File: src/rtl/sobel_pkg.sv
// sobel_pkg: shared widths and state encoding for the sobel_window slice.
package sobel_pkg;
  localparam int PIX_W = 8;
  localparam int TAP_W = 9;
  localparam int CNT_W = 10;
  typedef enum logic [1:0] {IDLE, FILL, RUN, DONE} state_e;
endpackage

File: src/rtl/sobel_window_if.sv
// sobel_window_if: pixel stream in, 3x3 window out; SOBEL_WIN_COORD_EN adds the centre coordinate.
interface sobel_window_if;
  import sobel_pkg::*;
  logic sof;
  logic pix_valid;
  logic [PIX_W-1:0] pix_in;
  logic [TAP_W-1:0] p0, p1, p2, p3, p4, p5, p6, p7, p8;
  logic win_valid;
  logic busy;
`ifdef SOBEL_WIN_COORD_EN
  logic [CNT_W-1:0] win_row;
  logic [CNT_W-1:0] win_col;
`endif
  modport master (
    output sof, pix_valid, pix_in,
    input p0, p1, p2, p3, p4, p5, p6, p7, p8, win_valid, busy
`ifdef SOBEL_WIN_COORD_EN
    , input win_row, win_col
`endif
  );
  modport slave (
    input sof, pix_valid, pix_in,
    output p0, p1, p2, p3, p4, p5, p6, p7, p8, win_valid, busy
`ifdef SOBEL_WIN_COORD_EN
    , output win_row, win_col
`endif
  );
endinterface

File: src/rtl/sobel_line_buf.sv
// sobel_line_buf: one-line delay, read-before-write at the current column address.
module sobel_line_buf
  import sobel_pkg::*;
#(
  parameter int DEPTH = 64,
  parameter int AW = $clog2(DEPTH)
) (
  input  logic             clk,
  input  logic             en_i,
  input  logic [AW-1:0]    addr_i,
  input  logic [PIX_W-1:0] din_i,
  output logic [PIX_W-1:0] dout_o
);
  logic [PIX_W-1:0] mem_q [DEPTH];
  assign dout_o = mem_q[addr_i];
  always_ff @(posedge clk)
    if (en_i) mem_q[addr_i] <= din_i;
endmodule

File: src/rtl/sobel_window.sv
// sobel_window: 3x3 raster window generator over an IMG_W x IMG_H frame.
// Define SOBEL_WIN_COORD_EN to add win_row/win_col (window centre coordinate).
module sobel_window
  import sobel_pkg::*;
#(
  parameter int IMG_W = 64,
  parameter int IMG_H = 48
) (
  input logic clk,
  input logic rst_n,
  sobel_window_if.slave bus
);
  localparam int AW = $clog2(IMG_W);
  localparam logic [CNT_W-1:0] LAST_C = CNT_W'(IMG_W - 1);
  localparam logic [CNT_W-1:0] LAST_R = CNT_W'(IMG_H - 1);
  localparam logic [CNT_W-1:0] TWO = CNT_W'(2);
  state_e state_q;
  logic [CNT_W-1:0] row_q, col_q, r, c;
  logic [PIX_W-1:0] sh_q [3][2];
  logic [PIX_W-1:0] p_q [9];
  logic [PIX_W-1:0] col_in [3];
  logic [PIX_W-1:0] up1, up2;
  logic win_q, active, acc, win, eol;
  assign active = state_q == FILL || state_q == RUN;
  assign acc = bus.pix_valid && (bus.sof || active);
  // sof always restarts the frame, so it forces this pixel to (0,0)
  assign r = bus.sof ? '0 : row_q;
  assign c = bus.sof ? '0 : col_q;
  assign eol = c == LAST_C;
  assign win = acc && r >= TWO && c >= TWO;
  assign col_in = '{bus.pix_in, up1, up2};
  sobel_line_buf #(.DEPTH(IMG_W)) u_lb1 (
    .clk(clk), .en_i(acc), .addr_i(c[AW-1:0]), .din_i(bus.pix_in), .dout_o(up1)
  );
  sobel_line_buf #(.DEPTH(IMG_W)) u_lb2 (
    .clk(clk), .en_i(acc), .addr_i(c[AW-1:0]), .din_i(up1), .dout_o(up2)
  );
  always_ff @(posedge clk or negedge rst_n)
    if (!rst_n) begin
      state_q <= IDLE;
      row_q <= '0;
      col_q <= '0;
      win_q <= 1'b0;
      sh_q <= '{default: '0};
      p_q <= '{default: '0};
    end else begin
      win_q <= win;
      if (acc) begin
        col_q <= eol ? '0 : c + 1'b1;
        row_q <= eol ? ((r == LAST_R) ? '0 : r + 1'b1) : r;
        state_q <= bus.sof ? FILL :
                   (state_q == FILL && eol && r == CNT_W'(1)) ? RUN :
                   (state_q == RUN && eol && r == LAST_R) ? DONE : state_q;
        // column history restarts at each line start so windows never straddle lines
        for (int k = 0; k < 3; k++) begin
          sh_q[k][0] <= col_in[k];
          sh_q[k][1] <= (c == '0) ? '0 : sh_q[k][0];
        end
      end
      if (win)
        p_q <= '{sh_q[2][1], sh_q[2][0], up2,
                 sh_q[1][1], sh_q[1][0], up1,
                 sh_q[0][1], sh_q[0][0], bus.pix_in};
    end
`ifdef SOBEL_WIN_COORD_EN
  logic [CNT_W-1:0] win_row_q, win_col_q;
  always_ff @(posedge clk or negedge rst_n)
    if (!rst_n) begin
      win_row_q <= '0;
      win_col_q <= '0;
    end else if (win) begin
      win_row_q <= r - 1'b1;
      win_col_q <= c - 1'b1;
    end
  assign bus.win_row = win_row_q;
  assign bus.win_col = win_col_q;
`endif
  assign bus.p0 = TAP_W'(p_q[0]);
  assign bus.p1 = TAP_W'(p_q[1]);
  assign bus.p2 = TAP_W'(p_q[2]);
  assign bus.p3 = TAP_W'(p_q[3]);
  assign bus.p4 = TAP_W'(p_q[4]);
  assign bus.p5 = TAP_W'(p_q[5]);
  assign bus.p6 = TAP_W'(p_q[6]);
  assign bus.p7 = TAP_W'(p_q[7]);
  assign bus.p8 = TAP_W'(p_q[8]);
  assign bus.win_valid = win_q;
  assign bus.busy = active;
endmodule

File: src/flat_wrapper.sv
// flat-port wrapper written by rule: the top's interface ports become plain ports
module sobel_window_flat import sobel_pkg::*;
#(
  parameter int IMG_W = 64,
  parameter int IMG_H = 48
)
  (clk, rst_n, bus_sof, bus_pix_valid, bus_pix_in, bus_p0, bus_p1, bus_p2, bus_p3, bus_p4, bus_p5, bus_p6, bus_p7, bus_p8, bus_win_valid, bus_busy);
  sobel_window_if bus_i ();
  input logic clk;
  input logic rst_n;
  input wire logic [$bits(bus_i.sof)-1:0] bus_sof;
  input wire logic [$bits(bus_i.pix_valid)-1:0] bus_pix_valid;
  input wire logic [$bits(bus_i.pix_in)-1:0] bus_pix_in;
  output wire logic [$bits(bus_i.p0)-1:0] bus_p0;
  output wire logic [$bits(bus_i.p1)-1:0] bus_p1;
  output wire logic [$bits(bus_i.p2)-1:0] bus_p2;
  output wire logic [$bits(bus_i.p3)-1:0] bus_p3;
  output wire logic [$bits(bus_i.p4)-1:0] bus_p4;
  output wire logic [$bits(bus_i.p5)-1:0] bus_p5;
  output wire logic [$bits(bus_i.p6)-1:0] bus_p6;
  output wire logic [$bits(bus_i.p7)-1:0] bus_p7;
  output wire logic [$bits(bus_i.p8)-1:0] bus_p8;
  output wire logic [$bits(bus_i.win_valid)-1:0] bus_win_valid;
  output wire logic [$bits(bus_i.busy)-1:0] bus_busy;
  assign bus_i.sof = bus_sof;
  assign bus_i.pix_valid = bus_pix_valid;
  assign bus_i.pix_in = bus_pix_in;
  assign bus_p0 = bus_i.p0;
  assign bus_p1 = bus_i.p1;
  assign bus_p2 = bus_i.p2;
  assign bus_p3 = bus_i.p3;
  assign bus_p4 = bus_i.p4;
  assign bus_p5 = bus_i.p5;
  assign bus_p6 = bus_i.p6;
  assign bus_p7 = bus_i.p7;
  assign bus_p8 = bus_i.p8;
  assign bus_win_valid = bus_i.win_valid;
  assign bus_busy = bus_i.busy;
  sobel_window #(.IMG_W(IMG_W), .IMG_H(IMG_H)) u_core (.clk(clk), .rst_n(rst_n), .bus(bus_i));
endmodule
File: config.mk
export PLATFORM = asap7
export DESIGN_NAME = sobel_window_flat
export DESIGN_NICKNAME = d
export VERILOG_FILES = /design/src/rtl/sobel_pkg.sv /design/src/rtl/sobel_window_if.sv /design/src/rtl/sobel_line_buf.sv /design/src/rtl/sobel_window.sv /design/src/flat_wrapper.sv
export SDC_FILE = /design/constraint.sdc
export NUM_CORES = 1
export LEC_CHECK = 0
export ABC_AREA = 1
export BUFFER_PORTS_ARGS = -buffer_cell BUFx4_ASAP7_75t_R
export CAP_MARGIN = 25
export CORE_ASPECT_RATIO = 1.1
export CORE_UTILIZATION = 25
export CORNER = BC
export DETAILED_ROUTE_END_ITERATION = 6
export MAX_ROUTING_LAYER = M5
export PLACE_DENSITY_LB_ADDON = 0.05
export SYNTH_ARGS = -nofsm -noshare
export SYNTH_HDL_FRONTEND = slang
export SYNTH_SLANG_ARGS = --single-unit
File: constraint.sdc
# times in ps, capacitances in fF
create_clock -name clk -period 720 [get_ports clk]
set_clock_uncertainty 5 [all_clocks]
set_input_delay 72 -clock clk [delete_from_list [all_inputs] [get_ports clk]]
set_output_delay 72 -clock clk [all_outputs]
set_load 3 [all_outputs]
==> impl_results.md <==
* Fin util at 0.267
* Post-synth top flop: DFFHQNx1
* Worst path top cell family by delay: buffers and inverters
* Clock buffer depth at 3
* Die Width at 59.0 microns
* Slowest stage delay, CP at 90 ps
* Ys async rst share at 0.123
* Post-route setup slack at roughly 180 ps
* Type of origin of the critical path: register
* CTS tree: built
* DR iter-0 viols at 932
* CTS Buf Count at slightly above 70
* Reg-to-reg startpoint: u_core.col_q[0]
* Top Ports at 95
* Unique masters post-synth at 39
* Routed vias/inst at ~7.8
* RSZ-0062 raised after global routing: false
* WL M4 at approximately 1200 microns
* Wl on M2 at 14100 microns
* Vias at 60600
* Most common library cell in the layout ignoring fill and taps: DFFHQNx1
* Sequential area share after synthesis at 0.395
* Most frequent cells in the layout: DFFHQNx1 (1024), NAND2x1 (956), NOR2x1 (835)
* Worst hold start: bus_pix_in[5]
* CP max stage cell: INVx1
* Ant diodes at 0
* Reg2Reg Setup Slack at 183 ps
* Die area at between 3000 and 4000 sq um
* M3 routed WL at 15200 microns
* Final setup fails at 0
* GRT overflow at 0
* M4 usage at 0.0139
* Max-cap check violation count at 0
* Port bufs at 85
* Syn Std Cell Area at 893 sq um
* Initial cell density of the core at 0.251
* Routed len/inst at roughly 4 microns
* Standby leakage power at 608 nW
* Critical path's most frequent cell: NOR2x1
* Gr busiest metal: M2
* Vias in the first global route at approximately 53000
* Total power per unit cell area at roughly 8000 nW/um^2
* Post-synthesis instance total at about 7100
* DIE HEIGHT at 64.7 microns
* Fin crit period at 537 ps
* Clk Latency, worst-skew pair at 91 ps
* Largest net degree at the start of global routing at 90
* Routing usage on M3 at 0.199
* Sequential share of power at 0.384
* Switching part of the total at 0.324
* Clk slew on worst S/H paths at between 10 and 15 ps
* Crit path cell chain: BUFx6f > BUFx6f > NOR2x1 > NAND2x1 > NOR2x1 > BUFx3 > NAND2x1 > INVx1 > NOR2x1 > AO21x1
* FP Rows at 231
* Max-slew violation count at 0
* NetSw at 2.46 mW
* Area growth syn-to-layout at 6.28%
* Routed Antenna Nets at 0
* Drt first pass iters at 7
* Required time of the critical path at around 790 ps
* Nets at 7071
* DP Wirelength at 20000 microns
* Period utilization at 0.746
* Internal power at between 5 and 6 mW
* Slew headroom at 0.0781
* VDD IR-drop max at 3.11 mV
* Worst r2r dst: u_core.u_lb1.mem_q[47][6]
* Routed WL at 30900 microns
* First-pass GRT wire length at 41800 microns
* Yosys warns at 1
* Core Footprint at around 3500 sq um
* WP data arrival at roughly 600 ps
* Share of cells above drive strength 1 at 0.151
* Setup TNS Final at 0 ps
* R2R depth at 10
* Proportion of power drawn by combinational gates at 0.272
* DRC at 0
* Status: completed
* Max FO, Critical Path at 62
* Yosys reg bits at 1167
* Hold Path Depth at 3
* GRT Total Usage at 0.123
* Syn Area/Cell at 0.126 sq um
* Routing usage on M2 at 0.237
* Root Buffer: BUFx16f
* Clock share of power at 0.343
* Worst setup EP type: register
* GP Congestion at 0.593
* CP Buf/Inv Count at 4
* Max Fclk at 1.86 GHz
* Clock sinks at 1167
* WHS Endpoint: u_core.u_lb1.mem_q[43][5]
* Resized Gates After CTS at 0
* WS Path Type: register to register
* Fin. Hold Viols at 0
* Postcts setup bufs at 0
* CTS Hold Bufs at 11
* Slew @ Worst Pin at 295 ps
* Setup WS pre-CTS at 174 ps
* Hold Crit Class: primary input to register
* H-Tree Depth at 3
-- power groups by stage --
stage                     Sequential, mW  Clock, mW  Combinational [mW]
final                               2.92       2.61                2.07
after global routing                2.93       2.73                2.18
after CTS                           2.92       2.66                2.09
after detailed placement            3.00          0                2.09
after global placement              3.00          0                2.08
after floorplan                     2.99          0                1.58
-- tightest hold or removal path: stages --
cell	delay, ps
BUFx2	10
BUFx4	22
OA21x2	22
-- stage by stage --
step                hold slack, ps  cells  power (mW)  area, sq um
floorplan                     33.0   7226        4.56          899
global placement              34.6   7667        5.08          907
detailed placement            34.4   7670        5.09          908
CTS                         0.0636   7806        7.68          949
global route                  17.4   7806        7.83          949
finish                        24.3   7806        7.60          949
-- cell type report --
cell class	instances	area (sq um)
clock buffer	109	39.0
tie	152	6.65
tap	695	20.3
inverter	663	29.6
fill	16200	2600
timing repair buffer	358	36.4
clock inverter	16	1.12
sequential	1167	353
multi-input combinational	4646	463
-- Yosys cell counts, types with 25 or more instances --
cell type,instances,share of area
DFFHQNx1,1024,0.33
AO21x1,764,0.075
AOI21x1,475,0.062
NAND2x1,961,0.094
AND2x2,279,0.027
AND3x1,100,0.0098
NOR2x1,843,0.083
INVx1,636,0.031
OAI21x1,772,0.10
AOI211x1,119,0.023
BUFx3,155,0.015
NOR3x1,25,0.0045
OA21x2,240,0.027
DFFASRHQNx1,143,0.061
BUFx2,398,0.033
-- layer usage --
layer  part of all wire  up-vias
M5                0.011        0
M6                    0        0
M3                 0.49     1714
M7                    0        -
M2                 0.46    36200
M4                0.038      169
M1                    -    22500
-- worst max path at each step --
stage / start / end / slack [ps] / cells past startpoint
final: u_core.col_q[0] / u_core.u_lb1.mem_q[47][6] / 183 / 10
after detailed placement: bus_sof / u_core.u_lb2.mem_q[34][1] / 174 / 10
after CTS: u_core.col_q[0] / u_core.u_lb1.mem_q[47][7] / 195 / 10
after floorplan: bus_sof / u_core.sh_q[14] / 412 / 14
after global routing: u_core.col_q[0] / u_core.u_lb1.mem_q[47][6] / 170 / 10
after global placement: bus_sof / u_core.u_lb2.mem_q[28][3] / 170 / 12
-- cell families (layout without fill, tap and decap cells) --
family | Yosys count | in the layout | share of synthesized area
AO/OA/AOI/OAI | 2390 | 2390 | 0.292
AND/OR/NAND/NOR | 2248 | 2248 | 0.225
buffers and inverters | 1261 | 1146 | 0.0869
flip-flops | 1167 | 1167 | 0.395
XOR/XNOR | 8 | 8 | 0.00144
other | 2 | 152 | 0.0000980
-- state kept, by name, summed over array words and instances, names as in the netlist --
name,flops
u_core.bus.p0,8
u_core.bus.p1,8
u_core.bus.p2,8
u_core.bus.p3,8
u_core.bus.p4,8
u_core.bus.p5,8
u_core.bus.p6,8
u_core.bus.p7,8
u_core.bus.p8,8
u_core.bus.win_valid,1
u_core.col_q,10
u_core.row_q,10
u_core.sh_q,48
u_core.state_q,2
u_core.u_lb1.mem_q,512
u_core.u_lb2.mem_q,512
No activity file was read; power rests on OpenSTA's default activity.
